--- src/rtl/fc_argmax.sv ---
`default_nettype none
// ============================================================================
// Module   : fc_argmax
// Purpose  : Sequential argmax over a flattened vector of signed logits.
//            A whole vector is captured in one handshake and scanned one
//            element per clock. The winning index and value are held until
//            downstream accepts them.
// Ports    : clk, rst       - clock, asynchronous active-high reset
//            in_valid/in_ready   - vector handshake (ready only in IDLE)
//            logits              - NUM_CLASSES x DATA_W flattened vector,
//                                  element k at [k*DATA_W +: DATA_W]
//            out_valid/out_ready - result handshake
//            class_id, max_logit - registered result
//            busy                - high while scanning or holding a result
// Revision : 1.0 - initial release
// ============================================================================
module fc_argmax #(
  parameter int NUM_CLASSES = 10,
  parameter int DATA_W      = 16,
  parameter int IDX_W       = 4
) (
  input  logic                          clk,
  input  logic                          rst,
  input  logic                          in_valid,
  output logic                          in_ready,
  input  logic [DATA_W*NUM_CLASSES-1:0] logits,
  output logic                          out_valid,
  input  logic                          out_ready,
  output logic [IDX_W-1:0]              class_id,
  output logic [DATA_W-1:0]             max_logit,
  output logic                          busy
);

  localparam bit               SINGLE   = (NUM_CLASSES == 1);
  localparam logic [IDX_W-1:0] LAST_IDX = IDX_W'(NUM_CLASSES - 1);

  typedef enum logic [1:0] {
    S_IDLE = 2'd0,
    S_SCAN = 2'd1,
    S_DONE = 2'd2
  } state_t;

  state_t                          state_q, state_d;
  logic [DATA_W*NUM_CLASSES-1:0]   vec_q, vec_d;
  logic [DATA_W-1:0]               best_val_q, best_val_d;
  logic [IDX_W-1:0]                best_idx_q, best_idx_d;
  logic [IDX_W-1:0]                idx_q, idx_d;
  logic                            out_valid_q, out_valid_d;
  logic [IDX_W-1:0]                class_id_q, class_id_d;
  logic [DATA_W-1:0]               max_logit_q, max_logit_d;

  logic [DATA_W-1:0]               scan_elem;
  logic [DATA_W-1:0]               cand_val;
  logic [IDX_W-1:0]                cand_idx;

  // Select the captured element currently under inspection.
  always_comb begin
    scan_elem = '0;
    for (int k = 0; k < NUM_CLASSES; k++) begin
      if (idx_q == IDX_W'(k)) begin
        scan_elem = vec_q[k*DATA_W +: DATA_W];
      end
    end
  end

  // Strict greater-than keeps the lowest index on ties.
  always_comb begin
    cand_val = best_val_q;
    cand_idx = best_idx_q;
    if ($signed(scan_elem) > $signed(best_val_q)) begin
      cand_val = scan_elem;
      cand_idx = idx_q;
    end
  end

  always_comb begin
    state_d     = state_q;
    vec_d       = vec_q;
    best_val_d  = best_val_q;
    best_idx_d  = best_idx_q;
    idx_d       = idx_q;
    out_valid_d = out_valid_q;
    class_id_d  = class_id_q;
    max_logit_d = max_logit_q;

    case (state_q)
      S_IDLE: begin
        if (in_valid) begin
          vec_d      = logits;
          best_val_d = logits[DATA_W-1:0];
          best_idx_d = '0;
          idx_d      = IDX_W'(1);
          if (SINGLE) begin
            // Element 0 is already the answer; publish it immediately.
            state_d     = S_DONE;
            out_valid_d = 1'b1;
            class_id_d  = '0;
            max_logit_d = logits[DATA_W-1:0];
          end else begin
            state_d = S_SCAN;
          end
        end
      end

      S_SCAN: begin
        best_val_d = cand_val;
        best_idx_d = cand_idx;
        idx_d      = idx_q + IDX_W'(1);
        if (idx_q == LAST_IDX) begin
          // Result registers take the final comparison outcome directly.
          state_d     = S_DONE;
          out_valid_d = 1'b1;
          class_id_d  = cand_idx;
          max_logit_d = cand_val;
        end
      end

      S_DONE: begin
        if (out_ready) begin
          state_d     = S_IDLE;
          out_valid_d = 1'b0;
        end
      end

      default: begin
        state_d     = S_IDLE;
        out_valid_d = 1'b0;
      end
    endcase
  end

  always_ff @(posedge clk or posedge rst) begin
    if (rst) begin
      state_q     <= S_IDLE;
      vec_q       <= '0;
      best_val_q  <= '0;
      best_idx_q  <= '0;
      idx_q       <= '0;
      out_valid_q <= 1'b0;
      class_id_q  <= '0;
      max_logit_q <= '0;
    end else begin
      state_q     <= state_d;
      vec_q       <= vec_d;
      best_val_q  <= best_val_d;
      best_idx_q  <= best_idx_d;
      idx_q       <= idx_d;
      out_valid_q <= out_valid_d;
      class_id_q  <= class_id_d;
      max_logit_q <= max_logit_d;
    end
  end

  assign in_ready  = (state_q == S_IDLE);
  assign busy      = (state_q != S_IDLE);
  assign out_valid = out_valid_q;
  assign class_id  = class_id_q;
  assign max_logit = max_logit_q;

endmodule
`default_nettype wire

--- config.mk ---
export PLATFORM = ihp-sg13g2
export DESIGN_NAME = fc_argmax
export DESIGN_NICKNAME = d
export VERILOG_FILES = /design/src/rtl/fc_argmax.sv
export SDC_FILE = /design/constraint.sdc
export NUM_CORES = 1
export LEC_CHECK = 0
export BUFFER_PORTS_ARGS = -buffer_cell sg13g2_buf_2
export CELL_PAD_IN_SITES_DETAIL_PLACEMENT = 0
export CELL_PAD_IN_SITES_GLOBAL_PLACEMENT = 1
export CORE_AREA = 24 24 260 193
export CTS_BUF_LIST = sg13g2_buf_16
export CTS_CLUSTER_DIAMETER = 30
export DETAILED_ROUTE_END_ITERATION = 16
export DIE_AREA = 0 0 284 217
export GPL_ROUTABILITY_DRIVEN = 0
export HOLD_SLACK_MARGIN = 0.03
export PLACE_DENSITY_LB_ADDON = 0.1
export SETUP_SLACK_MARGIN = 0.1
export SKIP_CTS_REPAIR_TIMING = 1
export SYNTH_ARGS = -nofsm -noshare
export SYNTH_HDL_FRONTEND = slang
export SYNTH_SLANG_ARGS = --single-unit
--- constraint.sdc ---
create_clock -name clk -period 8.5 [get_ports clk]
set_input_delay 1.7 -clock clk [delete_from_list [all_inputs] [get_ports clk]]
set_output_delay 1.7 -clock clk [all_outputs]
set_load 0.01 [all_outputs]
==> metrics.yaml, run 1 <==
worst_setup_path:
  reg2reg_from: "idx_q[3]"
  worst_ep_arrival_time_ns: 3.62
  slowest_stage: "a221oi_1"
  crit_chain: "buf_1, buf_1, buf_1, buf_1, mux2_1, nand3_1, and4_1, a21oi_1, or3_1, nand4_1, o21ai_1, a221oi_1, buf_1, buf_1, buf_1, o21ai_1, nand3_1"
  cp.buffers_inverters: 7
  criticalPathCategory: "flop to flop"
  cp.required_ns: 8.65
  r2r_slack_ns: 5.03
  cpMostUsedCell: "buf_1"
  worstRegToRegCells: 17
  cp_max_fo: 8
  cp-start-kind: "flop"
  worstSetupEndpointType: "flop"
  cp_slowest_stage_delay_ns: 0.48
  timing.rr.end: "max_logit[7]"
  cp_top_family: "buffers and inverters"
floorplan:
  initial_core_util_pct: 49.11
  pin_count: 187
  dieHeight_um: 217
  nWellTaps: 0
  rows: 44
  fp.dieW_um: 284
  coreArea_um2: 39200
  die-area_um2: 61630
synth:
  yosys.area.top_type: "dfrbpq_1"
  syn_inst: 973
  yosysSeqAreaShare_pct: 52.68
  synthTopCellsByArea: "dfrbpq_1 (53%), mux2_1 (19%), nand3_1 (2.4%), nor2_1 (2.3%), a221oi_1 (2.1%)"
  synth_most_common_cell: "dfrbpq_1"
  yosysTopAreaCellShare_pct: 52.68
  syn_avg_cell_area_um2: 19.78
  synth-seq-cells: 207
  synth_warnings: 1
  synth_cell_types: 35
  synth_common_cells: "dfrbpq_1 (207), mux2_1 (199), nor2_1 (60)"
  syn_nets: 1137
  syn_area_um2: 19250
  synth_ff_type: "dfrbpq_1"
hold_path:
  min_to: "class_id[1]"
  min_path_type: "flop to flop"
  hold_depth: 2
  worstHoldStart: "class_id[1]"
drt:
  first_pass_iters: 4
  drt-vias-per-instance: 6.259
  drt-initial-drc-count: 336
  routed_wl_um: 46340
  wl_per_cell_um: 35.54
  drc: 0
  vias: 8162
  antenna_left: 0
placement:
  place_worst_setup_slack_ns: 4.919
  portBuffers: 186
  place_inst: 1202
  hpwl_um: 37800
clock_tree:
  root_buffer: "buf_16"
  clock_latency_ns: 0.27
  cts_buffers: 58
  cts_tree: "done"
  cts_max_path_buffers: 3
  cts_sinks: 207
  cts_max_level: 3
  clk_pin_slew_ns: 0.02
timing:
  hold_violations: 0
  fin_skew_ns: 0.008089
  post-route-period-util_pct: 40.88
  finalSetupViolCount: 0
  fmax_mhz: 287.8
  slew_headroom_pct: 77.86
  fin_setup_tns_ns: 0
  maxSlewViolCount: 0
  min_period_ns: 3.475
  tightestPinTransition_ns: 0.5552
  rsz0062_at_grt: "no"
  setup_ws_ns: 5.025
  drv_fanout: 0
pwr:
  ir_drop_mv: 3.342
  p_leak_nw: 1132
  pwr_density_cell_nw_per_um2: 219.8
grt:
  grt.overflow.total: 0
  globalRouteTotalUtil_pct: 9.678
  grt_first_pass_wirelength_um: 67960
  antenna_found_initial: 0
  grt_pass1_vias: 9112
  grt_max_degree: 9
finish:
  register_area_um2: 10140
  drive_gt1_share_pct: 22.39
  fill_cells: 1937
  multi_input_area_um2: 8130
  fin_cells: 1304
  nets: 1426
  n_antenna_cell: 0
  area_delta_synth_final_pct: 26.47
status:
  status: "finished, final reports clean"
flow_run:
  timing.max_cap.violations: 0
-- metrics by stage --
step           hold WS [ns]  area [um2]  power, W  util (%)
6_report             0.2924       24350  0.005353     62.11
5_1_grt              0.3047       24350  0.005579     62.11
4_1_cts              0.2907       24350  0.005354     62.11
3_5_place_dp         0.2774       21010  0.003732     53.61
3_3_place_gp         0.2812       21010  0.003723     53.61
2_1_floorplan        0.2712       19250  0.003319         -
-- worst max-delay path by stage --
stage	start	slack [ns]	depth (start not counted)	endpoint
after floorplan	rst	3.08	1	best_idx_q[0]
after detailed placement	in_valid	4.92	9	vec_q[67]
after global placement	in_valid	4.94	9	vec_q[67]
after CTS	idx_q[3]	5.14	17	max_logit[7]
final	idx_q[3]	5.03	17	max_logit[7]
after global routing	idx_q[3]	4.82	17	max_logit[7]
-- cell usage in the layout (no fill, tap or decap), drive strengths merged, types with 16 or more instances in the layout --
cell type / Yosys / routed
a21oi: 35 / 35
a221oi: 28 / 28
a22oi: 25 / 25
and2: 30 / 30
buf: 76 / 372
dfrbpq: 207 / 207
inv: 35 / 70
mux2: 199 / 199
nand2: 52 / 52
nand3: 51 / 51
nand3b: 16 / 16
nor2: 63 / 63
nor2b: 16 / 16
nor3: 16 / 16
o21ai: 44 / 44
-- power by group --
part           switching (W)  total (W)  internal (W)
combinational       0.000824    0.00156      0.000732
sequential          0.000202    0.00219       0.00199
clock               0.000440    0.00161       0.00117
total                0.00147    0.00535       0.00389
-- flip-flops by register name, summed over array words and instances, names as in the netlist --
name,cells
max_logit,16
vec_q,160
best_idx_q,4
best_val_q,16
class_id,4
state_q,2
out_valid,1
idx_q,4
-- layer usage --
metal	vias up	global-route usage, %	wire, um
Metal1	4274	-	-
Metal2	3786	21.20	22340
Metal3	100	17.74	23310
Metal4	2	0.04140	653
Metal5	-	0	36
-- kinds of logic after synthesis --
logic type	synth area share, %
xor+xnor	0.6032
mux	19.15
compound gates	8.035
buf+inv	5.090
flops	52.68
simple gates	14.44
-- worst register-to-register path, delay by kind of cell (launching register included) --
| family | cells | stage delay, ns |
|---|---|---|
| AND/OR/NAND/NOR | 5 | 0.62 |
| buffers and inverters | 7 | 1.41 |
| multiplexers | 1 | 0.24 |
| AO/OA/AOI/OAI | 4 | 0.79 |
| flip-flops | 1 | 0.29 |
-- area by class of cell --
cell class / count / area share, %
multi-input combinational: 655 / 33.39
timing repair buffer: 305 / 10.48
inverter: 35 / 0.7899
clock inverter: 35 / 1.207
sequential: 207 / 41.65
clock buffer: 67 / 12.48
No activity file was read; power rests on OpenSTA's default activity.
==> run 2, diff against run 1 <==
--- a/config.mk
+++ b/config.mk
@@ -5,14 +5,15 @@
 export SDC_FILE = /design/constraint.sdc
 export NUM_CORES = 1
 export LEC_CHECK = 0
+export ABC_AREA = 1
 export BUFFER_PORTS_ARGS = -buffer_cell sg13g2_buf_2
 export CELL_PAD_IN_SITES_DETAIL_PLACEMENT = 0
 export CELL_PAD_IN_SITES_GLOBAL_PLACEMENT = 1
-export CORE_AREA = 24 24 260 193
+export CORE_AREA = 24 24 277 205
 export CTS_BUF_LIST = sg13g2_buf_16
 export CTS_CLUSTER_DIAMETER = 30
 export DETAILED_ROUTE_END_ITERATION = 16
-export DIE_AREA = 0 0 284 217
+export DIE_AREA = 0 0 301 229
 export GPL_ROUTABILITY_DRIVEN = 0
 export HOLD_SLACK_MARGIN = 0.03
 export PLACE_DENSITY_LB_ADDON = 0.1
==> constraint.sdc (replaced) <==
create_clock -name clk -period 2.8 [get_ports clk]
set_input_delay 0.56 -clock clk [delete_from_list [all_inputs] [get_ports clk]]
set_output_delay 0.56 -clock clk [all_outputs]
set_load 0.01 [all_outputs]
==> metrics.yaml, run 2 <==
grt:
  grt_pass1_vias: 8681  # was 9,112
  globalRouteTotalUtil_pct: 8.634  # was 9.678%
  grt.overflow.total: 0  # unchanged
  grt_first_pass_wirelength_um: 66480  # was 67,960 um
  grt_max_degree: 9  # unchanged
  antenna_found_initial: 0  # unchanged
clock_tree:
  root_buffer: "buf_16"  # unchanged
  cts_tree: "done"  # unchanged
  clock_latency_ns: 0.27  # about the same
  cts_max_path_buffers: 3  # unchanged
  clk_pin_slew_ns: 0.02  # about the same
  cts_max_level: 3  # unchanged
  cts_buffers: 57  # was 58
  cts_sinks: 207  # unchanged
timing:
  tightestPinTransition_ns: 0.3559  # was 0.5552 ns
  fin_skew_ns: 0.006939  # was 0.008089 ns
  slew_headroom_pct: 85.80  # was 77.86%
  hold_violations: 0  # unchanged
  fin_setup_tns_ns: 0  # unchanged
  maxSlewViolCount: 0  # unchanged
  fmax_mhz: 406.0  # was 287.8 MHz
  post-route-period-util_pct: 87.96  # was 40.88%
  drv_fanout: 0  # unchanged
  rsz0062_at_grt: "no"  # unchanged
  finalSetupViolCount: 0  # unchanged
  min_period_ns: 2.463  # was 3.475 ns
pwr:
  ir_drop_mv: 23.42  # was 3.342 mV
  power_w: 0.01573  # was 0.005353 W
  p_leak_nw: 1525  # was 1132 nW
  power_frac_comb_pct: 28.8  # was 29.1%
  pwr_density_cell_nw_per_um2: 675.1  # was 219.8 nW/um2
  switching_share_pct: 27.78  # was 27.38%
  p_seq_share_pct: 42.8  # was 40.9%
  pwr-share-clk_pct: 28.4  # was 30.1%
  power_switching_w: 0.004370  # was 0.001465 W
  p_int_w: 0.01136  # was 0.003886 W
finish:
  n_antenna_cell: 0  # unchanged
  layout_commonest_cell: "dfrbpq_1"  # unchanged
  nets: 1452  # was 1,426
  layout_common_cells: "dfrbpq_1 (206), buf_2 (204), nand2_1 (145)"  # was dfrbpq_1 (207), mux2_1 (199), buf_2 (186)
  area_delta_synth_final_pct: 28.26  # was 26.47%
  top_register: "vec_q"  # unchanged
  largest_register_ffs: 160  # unchanged
  register_area_um2: 10140  # about the same
  fill_cells: 2546  # was 1,937
  multi_input_area_um2: 7129  # was 8130 um2
  drive_gt1_share_pct: 26.78  # was 22.39%
hold_path:
  worstHoldStart: "out_valid"  # was class_id[1]
  hold_depth: 2  # unchanged
  min_path_type: "flop to flop"  # unchanged
worst_setup_path:
  worst_ep_arrival_time_ns: 2.60  # was 3.62 ns
  reg2reg_from: "idx_q[2]"  # was idx_q[3]
  worstSetupEndpointType: "flop"  # unchanged
  cp-startpoint: "idx_q[2]"  # was idx_q[3]
  cp.required_ns: 2.93  # was 8.65 ns
  criticalPathCategory: "flop to flop"  # unchanged
  worstRegToRegCells: 20  # was 17
  cp-start-kind: "flop"  # unchanged
  cp_max_fo: 8  # unchanged
synth:
  synthTopCellsByArea: "dfrbpq_1 (56%), mux2_1 (14%), nand2_1 (5.8%), nand3_1 (3.5%), nor2b_1 (2.4%)"  # was dfrbpq_1 (53%), mux2_1 (19%), nand3_1 (2.4%), nor2_1 (2.3%), a221oi_1 (2.1%)
  synth_most_common_cell: "dfrbpq_1"  # unchanged
  syn_inst: 968  # was 973
  synth-seq-cells: 207  # unchanged
  synth_common_cells: "dfrbpq_1 (207), nand2_1 (146), mux2_1 (144)"  # was dfrbpq_1 (207), mux2_1 (199), nor2_1 (60)
  synth_warnings: 1  # unchanged
  yosysSeqAreaShare_pct: 55.81  # was 52.68%
  yosysTopAreaCellShare_pct: 55.81  # was 52.68%
  synth_ff_type: "dfrbpq_1"  # unchanged
  synth_cell_types: 34  # was 35
  yosys.area.top_type: "dfrbpq_1"  # unchanged
  syn_nets: 1132  # was 1,137
  syn_avg_cell_area_um2: 18.77  # was 19.78 um2
  syn_area_um2: 18170  # was 19,250 um2
placement:
  hpwl_um: 37290  # was 37,800 um
  portBuffers: 186  # unchanged
floorplan:
  initial_core_util_pct: 40.43  # was 49.11%
  rows: 47  # was 44
  nWellTaps: 0  # unchanged
  fp.dieW_um: 301  # was 284 um
  pin_count: 187  # unchanged
  dieHeight_um: 229  # was 217 um
  die-area_um2: 68930  # was 61,630 um2
  coreArea_um2: 44940  # was 39,200 um2
drt:
  vias: 7792  # was 8,162
  drt-initial-drc-count: 254  # was 336
  drt-vias-per-instance: 5.894  # was 6.259
  drc: 0  # unchanged
  metal2_length_um: 23100  # was 22,340 um
  routed-wl-metal4_um: 703  # was 653 um
  wl_per_cell_um: 34.61  # was 35.54 um
  routed_wl_um: 45760  # was 46,340 um
  antenna_left: 0  # unchanged
  metal3WireLength_um: 21950  # was 23,310 um
  first_pass_iters: 4  # unchanged
status:
  status: "finished, final reports clean"  # unchanged
flow_run:
  timing.max_cap.violations: 0  # unchanged
run 2: cell types whose count changed after synthesis, sizes merged, moves of 20 or more:
cell,before,now
nand2,52,170
mux2,199,144
nor2b,16,49
buf,76,44
inv,35,67
a221oi,28,4
and2,30,8
nand3,51,71
run 2: layout make-up:
cell class | instances | share of cell area (%)
Sequential cell | 207 | 43.52
Timing Repair Buffer | 305 | 11.19
Clock buffer | 60 | 11.68
Clock inverter | 33 | 1.191
Inverter | 67 | 1.830
Multi-Input combinational cell | 650 | 30.59
run 2: power groups by stage:
| stage | logic (W) | registers [W] | clock network, W |
|---|---|---|---|
| after floorplan | 0.00345 | 0.00648 | 0 |
| after global placement | 0.00443 | 0.00680 | 0 |
| after detailed placement | 0.00446 | 0.00677 | 0 |
| after CTS | 0.00448 | 0.00676 | 0.00448 |
| after global routing | 0.00504 | 0.00688 | 0.00461 |
| final | 0.00453 | 0.00674 | 0.00446 |
run 2: worst max-delay path: stages, from the launching register on:
cell and delay [ns]:
dfrbpq_1 0.25, nor2_2 0.12, nand2_1 0.10, inv_2 0.05
buf_2 0.15, buf_1 0.15, a22oi_1 0.12, nand4_1 0.25
a22oi_1 0.17, nand2_1 0.08, nor2_1 0.15, nand2_2 0.09
nand2_2 0.04, nand2_2 0.04, nand2_2 0.06, nand2_2 0.07
buf_2 0.14, buf_2 0.13, nand2b_2 0.04, nand3_1 0.07
o21ai_1 0.05
run 2: kinds of logic after synthesis:
family	synth area share, %
xor+xnor	0.3196
flops	55.81
mux	14.38
simple gates	18.66
buf+inv	5.053
compound gates	5.768
run 2: through the flow:
| stage | std cells | worst slack (ns) | instance area [um2] | hold slack, ns | util [%] |
|---|---|---|---|---|---|
| 4_1_cts | 1314 | 0.1387 | 23210 | 0.2890 | 51.65 |
| 3_3_place_gp | 1221 | 0.1285 | 20210 | 0.2855 | 44.98 |
| 5_1_grt | 1322 | 0.1325 | 23300 | 0.3114 | 51.86 |
| 3_5_place_dp | 1221 | 0.1419 | 20210 | 0.2862 | 44.98 |
| 6_report | 1322 | 0.3371 | 23300 | 0.2844 | 51.86 |
| 2_1_floorplan | 968 | 0.2523 | 18170 | 0.2707 | - |
run 2: metal layers:
layer / track usage, % / share of wire (%)
Metal3: 15.22 / 48
Metal4: 0 / 1.5
Metal2: 19.74 / 50
Metal5: 0 / 0.026
run 2: final timing paths:
kind / end / slack, ns
max in group asynchronous: idx_q[0] / 1.47
worst min-delay path: out_valid / 0.28
worst max register to register: max_logit[4] / 0.34
worst max-delay path: max_logit[4] / 0.34
min in group asynchronous: vec_q[47] / 0.78
worst min register to register: out_valid / 0.28
==> run 3, diff against run 2 <==
--- a/config.mk
+++ b/config.mk
@@ -5,17 +5,17 @@
 export SDC_FILE = /design/constraint.sdc
 export NUM_CORES = 1
 export LEC_CHECK = 0
-export ABC_AREA = 1
-export BUFFER_PORTS_ARGS = -buffer_cell sg13g2_buf_2
 export CELL_PAD_IN_SITES_DETAIL_PLACEMENT = 0
 export CELL_PAD_IN_SITES_GLOBAL_PLACEMENT = 1
-export CORE_AREA = 24 24 277 205
+export CORE_AREA = 24 24 270 200
 export CTS_BUF_LIST = sg13g2_buf_16
 export CTS_CLUSTER_DIAMETER = 30
 export DETAILED_ROUTE_END_ITERATION = 16
-export DIE_AREA = 0 0 301 229
+export DIE_AREA = 0 0 294 224
+export DONT_BUFFER_PORTS = 1
 export GPL_ROUTABILITY_DRIVEN = 0
 export HOLD_SLACK_MARGIN = 0.03
+export MAX_ROUTING_LAYER = Metal4
 export PLACE_DENSITY_LB_ADDON = 0.1
 export SETUP_SLACK_MARGIN = 0.1
 export SKIP_CTS_REPAIR_TIMING = 1
==> metrics.yaml, run 3 (synthesis gave the netlist of run 1 again) <==
status:
  status: "finished, final reports clean"  # unchanged
floorplan:
  pin_count: 187  # unchanged
  die-area_um2: 65860  # was 68,930 um2
  dieHeight_um: 224  # was 229 um
  nWellTaps: 0  # unchanged
  coreArea_um2: 41800  # was 44,940 um2
  rows: 45  # was 47
  fp.dieW_um: 294  # was 301 um
  initial_core_util_pct: 46.05  # was 40.43%
pwr:
  pwr-share-clk_pct: 30.6  # was 28.4%
  switching_share_pct: 27.72  # was 27.78%
  power_frac_comb_pct: 28.7  # was 28.8%
  ir_drop_mv: 15.51  # was 23.42 mV
  p_leak_nw: 1365  # was 1525 nW
  p_int_w: 0.01198  # was 0.01136 W
  power_switching_w: 0.004597  # was 0.004370 W
  p_seq_share_pct: 40.7  # was 42.8%
  pwr_density_cell_nw_per_um2: 716.7  # was 675.1 nW/um2
worst_setup_path:
  worst_ep_arrival_time_ns: 2.66  # was 2.60 ns
  worstSetupEndpointType: "flop"  # unchanged
  cp.required_ns: 2.92  # was 2.93 ns
  criticalPathCategory: "flop to flop"  # unchanged
  cp.buffers_inverters: 4  # was 5
  crit_chain: "buf_2, buf_2, mux2_1, a22oi_1, o21ai_1, mux2_2, xnor2_1, nor4_2, and4_1, a221oi_1, o21ai_1, nand3_1, buf_1, buf_4, a221oi_1"  # was nor2_2, nand2_1, inv_2, buf_2, buf_1, a22oi_1, nand4_1, a22oi_1, nand2_1, nor2_1, nand2_2, nand2_2, nand2_2, nand2_2, nand2_2, buf_2, buf_2, nand2b_2, nand3_1, o21ai_1
  slowest_stage: "dfrbpq_1"  # unchanged
  cp_slowest_stage_delay_ns: 0.23  # was 0.25 ns
  cp_top_family: "simple AND/OR/NAND/NOR gates"  # unchanged
  cp-start-kind: "flop"  # unchanged
  cp_max_fo: 8  # unchanged
clock_tree:
  clock_latency_ns: 0.27  # about the same
  clk_pin_slew_ns: 0.02  # about the same
  cts_buffers: 62  # was 57
  cts_sinks: 207  # unchanged
  cts_tree: "done"  # unchanged
  root_buffer: "buf_16"  # unchanged
  cts_max_path_buffers: 3  # unchanged
  cts_max_level: 3  # unchanged
hold_path:
  min_path_type: "flop to flop"  # unchanged
timing:
  fin_skew_ns: 0.01184  # was 0.006939 ns
  tightestPinTransition_ns: 0.4311  # was 0.3559 ns
  hold_violations: 0  # unchanged
  fin_setup_tns_ns: 0  # unchanged
  slew_headroom_pct: 82.81  # was 85.80%
  min_period_ns: 2.543  # was 2.463 ns
  fmax_mhz: 393.2  # was 406.0 MHz
  finalSetupViolCount: 0  # unchanged
  post-route-period-util_pct: 90.83  # was 87.96%
  drv_fanout: 0  # unchanged
  maxSlewViolCount: 0  # unchanged
  rsz0062_at_grt: "no"  # unchanged
grt:
  grt.overflow.total: 0  # unchanged
  globalRouteTotalUtil_pct: 13.04  # was 8.634%
  grt_first_pass_wirelength_um: 69600  # was 66,480 um
  antenna_found_initial: 0  # unchanged
  grt_pass1_vias: 8649  # was 8,681
  grt_max_degree: 9  # unchanged
placement:
  portBuffers: 0  # was 186
  hpwl_um: 39650  # was 37,290 um
drt:
  drc: 0  # unchanged
  first_pass_iters: 5  # was 4
  antenna_left: 0  # unchanged
  vias: 7825  # was 7,792
  routed_wl_um: 48360  # was 45,760 um
  drt-initial-drc-count: 360  # was 254
  drt-vias-per-instance: 6.787  # was 5.894
  wl_per_cell_um: 41.94  # was 34.61 um
finish:
  top_register: "vec_q"  # unchanged
  drive_gt1_share_pct: 11.71  # was 26.78%
  n_antenna_cell: 0  # unchanged
  area_delta_synth_final_pct: 20.17  # was 28.26%
  layout_commonest_cell: "dfrbpq_1"  # unchanged
  largest_register_ffs: 160  # unchanged
  layout_common_cells: "dfrbpq_1 (206), mux2_1 (198), buf_1 (126)"  # was dfrbpq_1 (206), buf_2 (204), nand2_1 (145)
  register_area_um2: 10140  # unchanged
  nets: 1275  # was 1,452
  multi_input_area_um2: 8158  # was 7129 um2
  fill_cells: 2144  # was 2,546
  postLayoutCoreUtil_pct: 55.34  # was 51.86%
flow_run:
  timing.max_cap.violations: 0  # unchanged
## run 3: changes by cell type in the layout (fill, tap and decap cells not counted), sizes merged, moves of 24 or more
cell	change
buf	-145
nand2	-118
mux2	+55
nor2b	-33
inv	-29
a221oi	+24
## run 3: cell type report
class	count	area share, %
clock buffer	70	13.73
clock inverter	36	1.263
inverter	35	0.8392
multi-input combinational	655	35.26
sequential	207	43.84
timing repair buffer	150	5.067
## run 3: worst paths after layout
check                                   start  cells after the start  slack (ns)              to
max in group asynchronous                 rst                      5        1.44       vec_q[65]
min in group asynchronous                 rst                      2        0.57   best_val_q[6]
worst max register to register       idx_q[1]                     15        0.26  best_val_q[13]
worst min-delay path            best_idx_q[1]                      2        0.30     class_id[1]
worst max-delay path                 idx_q[1]                     15        0.26  best_val_q[13]
worst min register to register  best_idx_q[1]                      2        0.30     class_id[1]
## run 3: routing by layer
layer	global-route usage, %	wire length, um
Metal3	17.50	24500
Metal2	20.50	23330
Metal4	0.03212	525
Metal5	-	0
## run 3: worst min-delay path, delay by kind of cell (launching register included)
kind	cells	cell delay, ns
and+or+nand+nor	1	0.04
DFF	1	0.17
AOI/OAI and AO/OA	1	0.05
## run 3: metrics by stage
stage                     instance area [um2]  power (W)  std cells  worst slack, ns  hold WS, ns
after floorplan                         19250    0.01004        973           0.2523       0.2712
after global placement                  19560    0.01131       1038           0.1893       0.2916
after detailed placement                19560    0.01137       1038           0.1836       0.2902
after CTS                               23020    0.01648       1144           0.1736       0.3067
after global routing                    23130    0.01728       1153          0.09421       0.3230
final                                   23130    0.01658       1153           0.2568       0.2966
## run 3: power groups by stage
stage | registers, W | logic (W) | clock network, W
floorplan | 0.00643 | 0.00361 | 0
CTS | 0.00678 | 0.00461 | 0.00509
global route | 0.00690 | 0.00515 | 0.00523
finish | 0.00676 | 0.00475 | 0.00507
global placement | 0.00678 | 0.00453 | 0
detailed placement | 0.00679 | 0.00458 | 0
